File: config.mk
export PLATFORM = ihp-sg13g2
export DESIGN_NAME = reg_access_sequencer_flat
export DESIGN_NICKNAME = d
export VERILOG_FILES = /design/src/rtl/reg_access_sequencer_if.sv /design/src/rtl/reg_access_sequencer.sv /design/src/flat_wrapper.sv
export SDC_FILE = /design/constraint.sdc
export NUM_CORES = 1
export LEC_CHECK = 0
export BUFFER_PORTS_ARGS = -buffer_cell sg13g2_buf_4
export CAP_MARGIN = 15
export CORE_MARGIN = 20
export CORE_UTILIZATION = 50
export DETAILED_ROUTE_END_ITERATION = 7
export PLACE_DENSITY = 0.81
export SLEW_MARGIN = 10
export SYNTH_ARGS = -nofsm -noshare
export SYNTH_HDL_FRONTEND = slang
export SYNTH_SLANG_ARGS = --single-unit
File: constraint.sdc
create_clock -name CLKb -period 1.8 [get_ports CLKb]
set_input_delay 0.27 -clock CLKb [delete_from_list [all_inputs] [get_ports CLKb]]
set_output_delay 0.27 -clock CLKb [all_outputs]
set_load 0.01 [all_outputs]
File: src/rtl/reg_access_sequencer_if.sv
// Instruction handshake plus register-file port bundle for reg_access_sequencer.
// master = sequencer side, slave = fetch/decode + register-file side.
interface reg_access_sequencer_if #(
  parameter int DATA_W = 10,
  parameter int ADDR_W = 2
);
  logic              INSTR_VALID;
  logic              INSTR_READY;
  logic [9:0]        INSTR;
  logic [DATA_W-1:0] Q0;
  logic [DATA_W-1:0] Q1;
  logic              ENR0;
  logic              ENR1;
  logic [ADDR_W-1:0] RDA0;
  logic [ADDR_W-1:0] RDA1;
  logic              ENW;
  logic [ADDR_W-1:0] WRA;
  logic [DATA_W-1:0] D;
  logic              CARRY;
  logic              DONE;

  modport master (
    input  INSTR_VALID, INSTR, Q0, Q1,
    output INSTR_READY, ENR0, ENR1, RDA0, RDA1, ENW, WRA, D, CARRY, DONE
  );

  modport slave (
    output INSTR_VALID, INSTR, Q0, Q1,
    input  INSTR_READY, ENR0, ENR1, RDA0, RDA1, ENW, WRA, D, CARRY, DONE
  );
endinterface

File: src/rtl/reg_access_sequencer.sv
// Sequences read/execute/write-back of one micro-instruction against a 4-entry register file.
// Accept-to-DONE: 4 cycles ADD/MOV, 2 LDI, 1 NOP; INSTR_READY only in IDLE, so the source stalls while busy.
module reg_access_sequencer #(
  parameter int DATA_W = 10,
  parameter int ADDR_W = 2
) (
  input  logic                   CLKb,
  input  logic                   RSTb,
  reg_access_sequencer_if.master bus
);
  typedef enum logic [1:0] {IDLE, READ, EXEC, WRITE} state_t;

  localparam logic [1:0] OP_NOP = 2'b00;
  localparam logic [1:0] OP_MOV = 2'b01;
  localparam logic [1:0] OP_ADD = 2'b10;
  localparam logic [1:0] OP_LDI = 2'b11;

  state_t            state;
  logic [1:0]        op_q;
  logic [1:0]        rx_q;
  logic [1:0]        ry_q;
  logic [DATA_W-1:0] d_q;
  logic              carry_q;
  logic              done_q;
  logic [DATA_W:0]   sum;

  assign sum = {1'b0, bus.Q0} + {1'b0, bus.Q1};

  always_ff @(negedge CLKb or negedge RSTb) begin
    if (!RSTb) begin
      state   <= IDLE;
      op_q    <= OP_NOP;
      rx_q    <= '0;
      ry_q    <= '0;
      d_q     <= '0;
      carry_q <= 1'b0;
      done_q  <= 1'b0;
    end else begin
      done_q <= 1'b0;
      case (state)
        IDLE: begin
          if (bus.INSTR_VALID) begin
            op_q <= bus.INSTR[9:8];
            rx_q <= bus.INSTR[7:6];
            ry_q <= bus.INSTR[5:4];
            case (bus.INSTR[9:8])
              OP_NOP: done_q <= 1'b1;
              OP_LDI: begin
                d_q   <= {{(DATA_W-4){1'b0}}, bus.INSTR[3:0]};
                state <= WRITE;
              end
              default: state <= READ;
            endcase
          end
        end
        READ: state <= EXEC;
        EXEC: begin
          // MOV reads port 0 disabled, so Q0 is 0 and the sum is just Q1.
          d_q <= sum[DATA_W-1:0];
          if (op_q == OP_ADD) carry_q <= sum[DATA_W];
          state <= WRITE;
        end
        WRITE: begin
          done_q <= 1'b1;
          state  <= IDLE;
        end
        default: state <= IDLE;
      endcase
    end
  end

  always_comb begin
    bus.INSTR_READY = (state == IDLE);
    bus.ENR1        = (state == READ);
    bus.ENR0        = (state == READ) && (op_q == OP_ADD);
    bus.ENW         = (state == WRITE);
    bus.RDA1        = bus.ENR1 ? ADDR_W'(ry_q) : '0;
    bus.RDA0        = bus.ENR0 ? ADDR_W'(rx_q) : '0;
    bus.WRA         = bus.ENW  ? ADDR_W'(rx_q) : '0;
    bus.D           = d_q;
    bus.CARRY       = carry_q;
    bus.DONE        = done_q;
  end
endmodule

File: src/flat_wrapper.sv
// flat-port wrapper written by rule: the top's interface ports become plain ports
module reg_access_sequencer_flat 
#(
  parameter int DATA_W = 10,
  parameter int ADDR_W = 2
)
  (CLKb, RSTb, bus_INSTR_VALID, bus_INSTR, bus_Q0, bus_Q1, bus_INSTR_READY, bus_ENR0, bus_ENR1, bus_RDA0, bus_RDA1, bus_ENW, bus_WRA, bus_D, bus_CARRY, bus_DONE);
  reg_access_sequencer_if #(.DATA_W(DATA_W), .ADDR_W(ADDR_W)) bus_i ();
  input  logic CLKb;
  input  logic RSTb;
  input wire logic [$bits(bus_i.INSTR_VALID)-1:0] bus_INSTR_VALID;
  input wire logic [$bits(bus_i.INSTR)-1:0] bus_INSTR;
  input wire logic [$bits(bus_i.Q0)-1:0] bus_Q0;
  input wire logic [$bits(bus_i.Q1)-1:0] bus_Q1;
  output wire logic [$bits(bus_i.INSTR_READY)-1:0] bus_INSTR_READY;
  output wire logic [$bits(bus_i.ENR0)-1:0] bus_ENR0;
  output wire logic [$bits(bus_i.ENR1)-1:0] bus_ENR1;
  output wire logic [$bits(bus_i.RDA0)-1:0] bus_RDA0;
  output wire logic [$bits(bus_i.RDA1)-1:0] bus_RDA1;
  output wire logic [$bits(bus_i.ENW)-1:0] bus_ENW;
  output wire logic [$bits(bus_i.WRA)-1:0] bus_WRA;
  output wire logic [$bits(bus_i.D)-1:0] bus_D;
  output wire logic [$bits(bus_i.CARRY)-1:0] bus_CARRY;
  output wire logic [$bits(bus_i.DONE)-1:0] bus_DONE;
  assign bus_i.INSTR_VALID = bus_INSTR_VALID;
  assign bus_i.INSTR = bus_INSTR;
  assign bus_i.Q0 = bus_Q0;
  assign bus_i.Q1 = bus_Q1;
  assign bus_INSTR_READY = bus_i.INSTR_READY;
  assign bus_ENR0 = bus_i.ENR0;
  assign bus_ENR1 = bus_i.ENR1;
  assign bus_RDA0 = bus_i.RDA0;
  assign bus_RDA1 = bus_i.RDA1;
  assign bus_ENW = bus_i.ENW;
  assign bus_WRA = bus_i.WRA;
  assign bus_D = bus_i.D;
  assign bus_CARRY = bus_i.CARRY;
  assign bus_DONE = bus_i.DONE;
  reg_access_sequencer #(.DATA_W(DATA_W), .ADDR_W(ADDR_W)) u_core (.CLKb(CLKb), .RSTb(RSTb), .bus(bus_i));
endmodule
==> results of run 1 <==
[critical path, delay by kind of cell, from the launching register on]
family                 cells  cell delay [ps]
AND/OR/NAND/NOR            3              390
flip-flops                 1              200
buffers and inverters      1              100
[metal layers]
metal	up-vias	wire length, um
Metal3	62	2610
Metal1	793	-
Metal2	799	4190
Metal5	-	0
Metal4	0	382
[through the flow]
| step | hold WS, ps | cell area, um2 |
|---|---|---|
| after detailed placement | 279 | 3410 |
| after floorplan | 287 | 2340 |
| final | 294 | 3850 |
| after CTS | 289 | 3730 |
| after global routing | 318 | 3850 |
| after global placement | 277 | 3410 |
[timing repair]
action,4_1_cts,5_1_grt
setup buffers,8,3
setup endpoints to repair,17,19
pin swaps,11,16
gates resized for setup,17,19
[power by group]
group	switching, mW	internal [mW]
combinational	0.441	0.595
clock	0.189	0.0905
sequential	0.0908	0.909
total	0.721	1.59
[placed cells by master, fill, tap and decap left out, drive strengths merged, types with 3 or more instances in the layout]
cell type and count:
buf 109, inv 29, dfrbpq 20, nand2 19, o21ai 17, xnor2 14, a21oi 13, nor2 13
and2 9, mux2 6, a22oi 5, xor2 5, or2 5, nor3 4, nand3 3
[area by class of cell]
| class | count | area (um2) |
|---|---|---|
| clock inverter | 20 | 109 |
| sequential | 20 | 983 |
| timing repair buffer | 104 | 1350 |
| fill | 133 | 503 |
| multi-input combinational | 123 | 1300 |
| inverter | 9 | 61.7 |
| clock buffer | 5 | 45.4 |
[cells by family (layout without fill, tap and decap cells)]
family	Yosys count	count (layout)
mux	6	6
flops	20	20
buf+inv	13	138
simple gates	60	60
xor+xnor	19	19
compound gates	38	38
[sequential cells by signal (all words and copies together), names as in the netlist]
name,flops
u_core.bus.D,10
u_core.op_q,2
u_core.rx_q,2
u_core.ry_q,2
u_core.state,2
u_core.bus.CARRY,1
u_core.bus.DONE,1
[worst max-delay path by stage]
stage	cells after the start	end	slack (ps)
final	4	bus_RDA0[1]	-300
after global routing	8	u_core.bus.D[9]$_DFFE_NN0P_	-340
after CTS	4	bus_RDA0[1]	-230
after detailed placement	8	u_core.bus.D[8]$_DFFE_NN0P_	-470
after global placement	8	u_core.bus.D[9]$_DFFE_NN0P_	-410
after floorplan	7	u_core.bus.D[9]$_DFFE_NN0P_	-450
==> key figures, run 1 <==
Clocking
  – Clk sinks: 20
  – H-tree levels: 2
  – Maximum clock path buffer count: 2
  – CTS Hold Bufs: 0
  – CTS Buf Count: 5
  – Clk slew on worst S/H paths: 40 ps
  – CTS tree: done
  – Root buf cell: buf_2
  – Later-pin clock latency in the skew report: 260 ps

Global route
  – GRT Overall Usage: 0.0756
  – GRT overflow: 0
  – GR peak layer: Metal2
  – First-pass GRT wire length: 10000 um
  – GR Layer Usage Metal2: 0.218
  – Number of global-route vias before repair: 1501
  – Initial antenna violation count: 0
  – Global-route Metal3 utilization: 0.100
  – Largest net degree at the start of global routing: 9
  – Routing usage on Metal4: 0

Yosys
  – XOR/XNOR Fraction of Synth Area: 0.119
  – Most instantiated cells after synthesis: dfrbpq_1, nand2_1, o21ai_1
  – Leading area contributor after synthesis: dfrbpq_1
  – Avg Synthesized Cell Area: 14.8 um2
  – Count of cell types in the netlist: 24
  – Largest family of logic cells by synthesized area: simple AND/OR/NAND/NOR gates
  – YS warnings: 1
  – Compound-gate portion of the synthesized area: 0.159
  – Post-Syn Instances: 156
  – Post-synthesis simple-gate area fraction: 0.219
  – Ys flop type: dfrbpq_1
  – Synth top area share: 0.423
  – Seq/Total Area, Yosys: 0.423
  – Post-Synthesis Net Count: 189
  – Post-Synthesis Cell Area: 0.00232 mm2
  – Post-synthesis register bit count: 20
  – Portion of netlist area occupied by mux cells: 0.0470
  – Most frequent cell after synthesis: dfrbpq_1
  – Synth top area cells: dfrbpq_1, xnor2_1, o21ai_1

Timing
  – Slew HR: 0.925
  – Fin Clk Skew: 32.7 ps
  – Max-fanout violation count: 0
  – RSZ-0062 raised after global routing: true
  – Fin. max-slew vios: 0
  – Fin worst setup slack: -296 ps
  – Final setup fails: 18
  – Final setup TNS: -3700 ps
  – Final count of hold timing violations: 0
  – Slew @ Worst Pin: 188 ps

Pwr
  – Overall power: 2.32 mW
  – Leak: 75.1 nW
  – VDD IR-drop max: 6.56 mV
  – Power density cells: 602 mW/mm2

Place
  – Placer congestion estimate: 0.536
  – IO Port Bufs: 54
  – Post-DP HPWL: 4850 um
  – Cell count after placement: 249
  – Post-place setup slack: -472 ps

Outcome
  – Outcome: complete, but fails checks
  – Failing checks: setup timing

Route
  – Via count: 1654
  – Routed wire length per instance: 25.6 um
  – Drt drc: 0
  – Routed vias/inst: 5.89
  – Final ANT Viol Nets: 0
  – Drt pass-1 iters: 4
  – Detailed Route WL: 7180 um
  – Initial DRC Count: 135

Worst setup path
  – CP startpoint kind: flop
  – Critical Path RT: 1530 ps
  – Critical Path AT: 1830 ps
  – Setup CP Type: flop to output pin
  – CP peak stage delay: 200 ps
  – R2r startpoint: u_core.state[0]$_DFFE_NN0P_
  – CP max-delay cell: dfrbpq_2
  – Worst r2r dst: u_core.bus.D[8]$_DFFE_NN0P_
  – Crit path from: u_core.state[1]$_DFFE_NN0P_
  – Crit end category: output pin
  – Worst Path Max Fanout: 3
  – CP Cell Sequence: nand2b_2 -> nor3_2 -> and2_1 -> buf_4
  – Register-to-Register Setup Slack: 600 ps
  – Reg2Reg Depth: 7

Cells and area
  – N_diodes: 0
  – Finished Core Util: 0.884
  – Share of layout cells above drive strength 1: 0.313
  – NumNets Final: 316
  – Synth-to-layout area growth: 66.1%
  – Non-filler cells, final: 281

Hold path
  – Hold depth: 2
  – Worst hold endpoint: u_core.bus.D[6]$_DFFE_NN0P_
  – Hold crit path type: flop to flop
  – Hold Path Origin: u_core.bus.D[6]$_DFFE_NN0P_

Floorplanning
  – Well tap count: 0
  – Row count: 17
  – Initial core utilization: 0.532
  – Die ar.: 0.0117 mm2
  – Die H: 108 um
  – Die X: 108 um
  – Core ar.: 0.00435 mm2
  – # IOs: 55

Job
  – Max Cap Viol: 0
Power figures use the tool's default switching activity.
==> run 2: changes to the inputs <==
ABC_AREA = 1   (was unset)
CORE_UTILIZATION = 49   (was 50)
==> run 2 against run 1 <==
  * The run now fails in clock tree synthesis
  * Synthesized cell count down 0.64%
  * Synthesized area fell by 6.8%
==> key figures, run 2 <==
Clocking
  – Maximum clock path buffer count: 2 (unchanged)
  – Post-CTS Resized: 28 (was 17)
  – CTS Buf Count: 5 (unchanged)
  – Root buf cell: buf_2 (unchanged)
  – Clk sinks: 20 (unchanged)
  – H-tree levels: 2 (unchanged)
  – Post-CTS setup buffer count: 42 (was 8)
  – CTS Hold Bufs: 0 (unchanged)

Floorplanning
  – Die H: 106 um (was 108 um)
  – Die X: 106 um (was 108 um)
  – Initial core utilization: 0.542 (was 0.532)
  – # IOs: 55 (unchanged)
  – Row count: 16 (was 17)

Place
  – Placer congestion estimate: 0.539 (was 0.536)
  – Post-DP HPWL: 4650 um (was 4850 um)
  – Placed cell areas: 0.00337 mm2 (was 0.00341 mm2)
  – Post-place setup slack: -512 ps (was -472 ps)
  – IO Port Bufs: 54 (unchanged)

Yosys
  – Post-Synthesis Cell Area: 0.00216 mm2 (was 0.00232 mm2)
  – Post-Syn Instances: 155 (was 156)
  – Count of cell types in the netlist: 20 (was 24)
  – Ys flop type: dfrbpq_1 (unchanged)
  – YS warnings: 1 (unchanged)
  – Leading area contributor after synthesis: dfrbpq_1 (unchanged)
  – Post-synthesis register bit count: 20 (unchanged)
  – Most instantiated cells after synthesis: nand2_1, dfrbpq_1, inv_1 (was dfrbpq_1, nand2_1, o21ai_1)
  – Seq/Total Area, Yosys: 0.454 (was 0.423)
  – Avg Synthesized Cell Area: 13.9 um2 (was 14.8 um2)
  – Synth top area cells: dfrbpq_1, nand2_1, o21ai_1 (was dfrbpq_1, xnor2_1, o21ai_1)
  – Synth top area share: 0.454 (was 0.423)
  – Post-Synthesis Net Count: 188 (was 189)
  – Most frequent cell after synthesis: nand2_1 (was dfrbpq_1)

Outcome
  – Outcome: aborted with a tool error (was complete, but fails checks)
  – Failing step: clock tree synthesis
  – Run Error: [ERROR DPL-0033] detailed placement checks failed during check placement.
## run 2: cell count changes after synthesis, sizes merged, moves of 7 or more
cell / before / now
nand3: 3 / 10
a21oi: 13 / 5
xnor2: 14 / 0
nand2: 19 / 50
## run 2: metrics by stage
step	instances	setup TNS [ps]
global placement	257	-3080
floorplan	155	-1930
detailed placement	257	-3900
## run 2: cells by family after synthesis
family / count (synthesis) / share of synthesized area
compound gates: 21 / 0.0900
xor+xnor: 4 / 0.0269
buf+inv: 16 / 0.0404
flops: 20 / 0.454
mux: 4 / 0.0336
simple gates: 90 / 0.355
==> run 3: changes to the inputs <==
CORE_AREA = 20 20 111 114   (was unset)
CORE_MARGIN = unset   (was 20)
CORE_UTILIZATION = unset   (was 49)
DIE_AREA = 0 0 131 134   (was unset)
PLACE_DENSITY = unset   (was 0.81)
PLACE_DENSITY_LB_ADDON = 0.15   (was unset)
==> run 3 against run 2 <==
  * The flow now finishes, with violations (setup timing)
  * Synthesized area is the same
  * Synthesized cell count stayed put
==> key figures, run 3 <==
Cells and area
  – Flip-flop count of the largest register after layout: 10
  – Non-filler cells, final: 296
  – Fill cells: 534
  – Footprint of the multi-input gates: 0.00115 mm2
  – Register Area: 983 um2
  – N_diodes: 0
  – Synth-to-layout area growth: 81.5%
  – Share of layout cells above drive strength 1: 0.365
  – NumNets Final: 331
  – Commonest non-fill, non-tap cell in the layout: buf_4
  – Most frequent cells in the layout: buf_4, buf_1, nand2_1, inv_1

Yosys
  – Seq/Total Area, Yosys: 0.454 (unchanged)
  – Count of cell types in the netlist: 20 (unchanged)
  – Ys flop type: dfrbpq_1 (unchanged)
  – Most instantiated cells after synthesis: nand2_1, dfrbpq_1, inv_1 (unchanged)
  – Post-Syn Instances: 155 (unchanged)
  – Leading area contributor after synthesis: dfrbpq_1 (unchanged)
  – Synth top area cells: dfrbpq_1, nand2_1, o21ai_1 (unchanged)
  – YS warnings: 1 (unchanged)
  – Post-Synthesis Net Count: 188 (unchanged)
  – Post-Synthesis Cell Area: 0.00216 mm2 (unchanged)
  – Post-synthesis register bit count: 20 (unchanged)
  – Synth top area share: 0.454 (unchanged)
  – Most frequent cell after synthesis: nand2_1 (unchanged)
  – Avg Synthesized Cell Area: 13.9 um2 (unchanged)

Timing
  – Hold Slack: 294 ps
  – Fin Clk Skew: 6.26 ps
  – RSZ-0062 raised after global routing: true
  – Max-fanout violation count: 0
  – Final count of hold timing violations: 0
  – Final setup fails: 17
  – Slew HR: 0.945
  – Fin. max-slew vios: 0
  – Fin worst setup slack: -301 ps
  – Slew @ Worst Pin: 139 ps

Hold path
  – Worst hold endpoint: u_core.bus.D[6]$_DFFE_NN0P_
  – Hold crit path type: flop to flop
  – Hold depth: 2
  – Hold Path Origin: u_core.bus.D[6]$_DFFE_NN0P_

Place
  – Post-DP HPWL: 4270 um (was 4650 um)
  – Post-place setup slack: -503 ps (was -512 ps)
  – Cell count after placement: 259 (was 257)
  – IO Port Bufs: 54 (unchanged)
  – Placer congestion estimate: 0.527 (was 0.539)

Worst setup path
  – R2r startpoint: u_core.state[0]$_DFFE_NN0P_
  – Most used cell, CP: nand2_2
  – Worst Path Max Fanout: 3
  – CP max-delay cell: o21ai_1
  – Critical Path RT: 970 ps
  – Critical Path AT: 1280 ps
  – CP Cell Sequence: buf_4 -> nor2_2 -> o21ai_1 -> nand2_2 -> nand2_2 -> nand2_2 -> nand2_2 -> nand2_2 -> nand3_1 -> nand3_1 -> nand2_2 -> nand2_2 -> nand2_2 -> nand2_2 -> nand2_1 -> nand3_1 -> nand2_1
  – Crit end category: flop
  – Worst r2r dst: u_core.bus.D[5]$_DFFE_NN0P_
  – CP startpoint kind: input pin
  – Setup CP Type: input pin to flop
  – CP peak stage delay: 130 ps
  – Reg2Reg Depth: 9
  – Register-to-Register Setup Slack: 760 ps

Global route
  – Global-route Metal3 utilization: 0.0725
  – Largest net degree at the start of global routing: 9
  – GRT overflow: 0
  – Number of global-route vias before repair: 1435
  – GR peak layer: Metal2
  – Initial antenna violation count: 0
  – GR Layer Usage Metal2: 0.111
  – First-pass GRT wire length: 8610 um
  – Routing usage on Metal4: 0
  – GRT Overall Usage: 0.0445

Clocking
  – Clk slew on worst S/H paths: 20 ps
  – Later-pin clock latency in the skew report: 190 ps
  – CTS tree: done
  – CTS Buf Count: 5 (unchanged)
  – H-tree levels: 2 (unchanged)
  – Maximum clock path buffer count: 2 (unchanged)
  – Clk sinks: 20 (unchanged)
  – CTS Hold Bufs: 0 (unchanged)
  – Root buf cell: buf_4 (was buf_2)

Route
  – Initial DRC Count: 40
  – Drt drc: 0
  – Routed vias/inst: 4.52
  – Detailed Route WL: 5460 um
  – Final ANT Viol Nets: 0
  – Routed wire length per instance: 18.5 um
  – Via count: 1337
  – Drt pass-1 iters: 4

Pwr
  – Power density cells: 585 mW/mm2
  – VDD IR-drop max: 3.23 mV
  – Leak: 295 nW
  – Overall power: 2.29 mW

Floorplanning
  – Initial core utilization: 0.262 (was 0.542)
  – Row count: 24 (was 16)
  – Die H: 134 um (was 106 um)
  – Well tap count: 0
  – Core ar.: 0.00823 mm2
  – Die ar.: 0.0176 mm2
  – Die X: 131 um (was 106 um)
  – # IOs: 55 (unchanged)

Job
  – Max Cap Viol: 0

Outcome
  – Outcome: complete, but fails checks (was aborted with a tool error)
  – Failing checks: setup timing
-- run 3: cell counts after synthesis --
No cell type changed its count.
-- run 3: worst max-delay path by stage --
stage                          from                            to  slack, ps  cells after the start
final                     bus_Q1[1]   u_core.bus.D[9]$_DFFE_NN0P_       -300                     17
after global routing      bus_Q0[0]   u_core.bus.D[9]$_DFFE_NN0P_       -430                     17
after CTS                 bus_Q1[0]   u_core.bus.D[9]$_DFFE_NN0P_       -290                     17
after detailed placement  bus_Q0[0]  u_core.bus.CARRY$_DFFE_NN0P_       -500                     17
after global placement    bus_Q0[0]  u_core.bus.CARRY$_DFFE_NN0P_       -490                     17
after floorplan           bus_Q0[0]   u_core.bus.D[9]$_DFFE_NN0P_       -400                     16
-- run 3: layout make-up --
type	instances	area share
Sequential cell	20	0.251
Timing Repair Buffer	117	0.378
Multi-Input combinational cell	119	0.293
Clock buffer	5	0.0185
Inverter	15	0.0310
Clock inverter	20	0.0278
-- run 3: repair_timing --
| action | CTS | global route |
|---|---|---|
| gates resized for setup | 19 | 22 |
| setup endpoints to repair | 17 | 21 |
| endpoints found under the hold margin | 0 | 0 |
| gates cloned | 0 | 0 |
| pin swaps | 10 | 16 |
| setup buffers | 22 | 8 |
-- run 3: metrics by stage --
stage | utilization | cell area [um2] | TNS, ps
finish | 0.476 | 3920 | -2830
global route | 0.476 | 3920 | -4200
CTS | 0.463 | 3810 | -3490
detailed placement | 0.413 | 3400 | -3750
global placement | 0.413 | 3400 | -3610
floorplan | - | 2210 | -1930
-- run 3: cell families after synthesis --
| kind of cell | synth area share |
|---|---|
| and+or+nand+nor | 0.355 |
| DFF | 0.454 |
| muxes | 0.0336 |
| buffers and inverters | 0.0404 |
| xor gates and xnor gates | 0.0269 |
| AOI/OAI and AO/OA | 0.0900 |
-- run 3: power breakdown --
part / switching [mW] / internal, mW
combinational: 0.403 / 0.595
sequential: 0.0862 / 0.913
clock: 0.155 / 0.137
-- run 3: layer usage --
metal	share of wire	vias to the layer above	routed length [um]
Metal5	0	-	0
Metal2	0.55	532	3030
Metal1	-	801	-
Metal3	0.44	4	2420
Metal4	0.0024	0	13
-- run 3: worst max-delay path: cells and delay by family --
family	cells	cell delay, ps
buffers and inverters	1	70
AO/OA/AOI/OAI	1	130
AND/OR/NAND/NOR	15	820
==> run 4: changes to the inputs <==
SKIP_LAST_GASP = 1   (was unset)
==> run 4 against run 3 <==
  * The run still ends with setup timing unresolved
  * Highest routed layer unchanged
  * Combinational power decreased by 2.7%
  * Worst hold slack got worse by 1.4 ps
  * Die area unchanged
  * Clock power about the same
  * Critical endpoint unchanged
  * Critical path depth unchanged
==> key figures, run 4 (synthesis results as in run 3) <==
Place
  – Post-place setup slack: -503 ps (unchanged)
  – IO Port Bufs: 54 (unchanged)
  – Post-DP HPWL: 4270 um (unchanged)
  – Placer congestion estimate: 0.527 (unchanged)
  – Cell count after placement: 259 (unchanged)

Route
  – Final ANT Viol Nets: 0 (unchanged)
  – Via count: 1339 (was 1337)
  – Drt pass-1 iters: 4 (unchanged)
  – Initial DRC Count: 35 (was 40)
  – Routed vias/inst: 4.52 (about the same)
  – Drt drc: 0 (unchanged)
  – Detailed Route WL: 5450 um (was 5460 um)
  – Routed wire length per instance: 18.4 um (was 18.5 um)

Cells and area
  – Non-filler cells, final: 296 (unchanged)
  – Flip-flop count of the largest register after layout: 10 (unchanged)
  – Commonest non-fill, non-tap cell in the layout: buf_4 (unchanged)
  – NumNets Final: 331 (unchanged)
  – Most frequent cells in the layout: buf_4, buf_1, nand2_1, inv_1, dfrbpq_1 (was buf_4, buf_1, nand2_1, inv_1)
  – N_diodes: 0 (unchanged)
  – Share of layout cells above drive strength 1: 0.358 (was 0.365)
  – Synth-to-layout area growth: 80.2% (was 81.5%)

Timing
  – Slew @ Worst Pin: 140 ps (was 139 ps)
  – Fin. max-slew vios: 0 (unchanged)
  – RSZ-0062 raised after global routing: true (unchanged)
  – Slew HR: 0.944 (was 0.945)
  – Max-fanout violation count: 0 (unchanged)
  – Final count of hold timing violations: 0 (unchanged)
  – Fin worst setup slack: -299 ps (was -301 ps)
  – Final setup fails: 17 (unchanged)
  – Fin Clk Skew: 5.17 ps (was 6.26 ps)

Global route
  – Number of global-route vias before repair: 1434 (was 1435)
  – GRT overflow: 0 (unchanged)
  – Largest net degree at the start of global routing: 9 (unchanged)
  – Initial antenna violation count: 0 (unchanged)
  – First-pass GRT wire length: 8600 um (was 8610 um)
  – GRT Overall Usage: 0.0445 (unchanged)

Worst setup path
  – Critical Path RT: 970 ps (about the same)
  – Setup CP Type: input pin to flop (unchanged)
  – Worst Path Max Fanout: 3 (unchanged)
  – CP startpoint kind: input pin (unchanged)
  – Crit end category: flop (unchanged)
  – Register-to-Register Setup Slack: 760 ps (about the same)
  – Critical Path AT: 1270 ps (was 1280 ps)

Clocking
  – H-tree levels: 2 (unchanged)
  – CTS Buf Count: 5 (unchanged)
  – CTS tree: done (unchanged)
  – Clk sinks: 20 (unchanged)
  – Root buf cell: buf_4 (unchanged)
  – Later-pin clock latency in the skew report: 190 ps (about the same)
  – Clk slew on worst S/H paths: 20 ps (about the same)
  – Maximum clock path buffer count: 2 (unchanged)

Job
  – Max Cap Viol: 0 (unchanged)

Floorplanning
  – Die X: 131 um (unchanged)
  – Row count: 24 (unchanged)
  – Die ar.: 0.0176 mm2 (unchanged)
  – Die H: 134 um (unchanged)
  – Core ar.: 0.00823 mm2 (unchanged)
  – Initial core utilization: 0.262 (unchanged)
  – # IOs: 55 (unchanged)
  – Well tap count: 0 (unchanged)

Pwr
  – VDD IR-drop max: 3.17 mV (was 3.23 mV)
  – Power density cells: 582 mW/mm2 (was 585 mW/mm2)
  – Leak: 297 nW (was 295 nW)
  – Overall power: 2.26 mW (was 2.29 mW)

Hold path
  – Hold crit path type: flop to flop (unchanged)

Outcome
  – Failing checks: setup timing (unchanged)
  – Outcome: complete, but fails checks (unchanged)
[run 4: repair_timing]
action                                  CTS  global route
endpoints found under the setup margin   17            21
endpoints found under the hold margin     0             0
hold buffers                              0             0
setup buffers                            22             8
pin swaps                                 8            16
resized for setup                        18            19
[run 4: power breakdown]
part | switching [mW] | total [mW] | internal [mW]
registers | 0.0859 | 0.999 | 0.913
logic | 0.398 | 0.971 | 0.573
clock network | 0.154 | 0.291 | 0.137
total | 0.638 | 2.26 | 1.62
[run 4: per-layer routing]
| layer | track usage | vias to the layer above | wire, um | part of all wire |
|---|---|---|---|---|
| Metal4 | 0 | 0 | 15 | 0.0028 |
| Metal3 | 0.0725 | 4 | 2430 | 0.45 |
| Metal5 | 0 | - | 0 | 0 |
| Metal1 | - | 801 | - | - |
| Metal2 | 0.111 | 534 | 3000 | 0.55 |
[run 4: through the flow]
step                      cell area (um2)  TNS (ps)  utilization  hold slack, ps
after floorplan                      2210     -1930            -             276
after global placement               3400     -3610        0.413             291
after detailed placement             3400     -3750        0.413             291
after CTS                            3810     -3530        0.463             293
after global routing                 3890     -4220        0.472             322
final                                3890     -2830        0.472             293
[run 4: cell type report]
class / instances / area (um2)
Clock buffer: 5 / 72.6
Clock inverter: 20 / 109
Fill cell: 534 / 4340
Inverter: 15 / 122
Multi-Input combinational cell: 119 / 1140
Sequential cell: 20 / 983
Timing Repair Buffer: 117 / 1460
[run 4: worst max-delay path: stages]
cell and delay, ps:
buf_4 70, nor2_2 30, o21ai_1 130, nand2_2 80
nand2_2 40, nand2_2 50, nand2_2 50, nand2_2 50
nand3_1 50, nand3_1 110, nand2_2 60, nand2_2 70
nand2_2 50, nand2_2 40, nand2_1 30, nand3_1 70
nand2_1 40
[run 4: worst paths after layout]
| path | start | to | cells after the start |
|---|---|---|---|
| max | bus_Q1[1] | u_core.bus.D[9]$_DFFE_NN0P_ | 17 |
| min | u_core.bus.D[6]$_DFFE_NN0P_ | u_core.bus.D[6]$_DFFE_NN0P_ | 2 |
| max reg2reg | u_core.state[0]$_DFFE_NN0P_ | u_core.bus.D[5]$_DFFE_NN0P_ | 9 |
| min reg2reg | u_core.bus.D[6]$_DFFE_NN0P_ | u_core.bus.D[6]$_DFFE_NN0P_ | 2 |
| max in group asynchronous | RSTb | u_core.bus.D[8]$_DFFE_NN0P_ | 2 |
| min in group asynchronous | RSTb | u_core.bus.D[3]$_DFFE_NN0P_ | 1 |
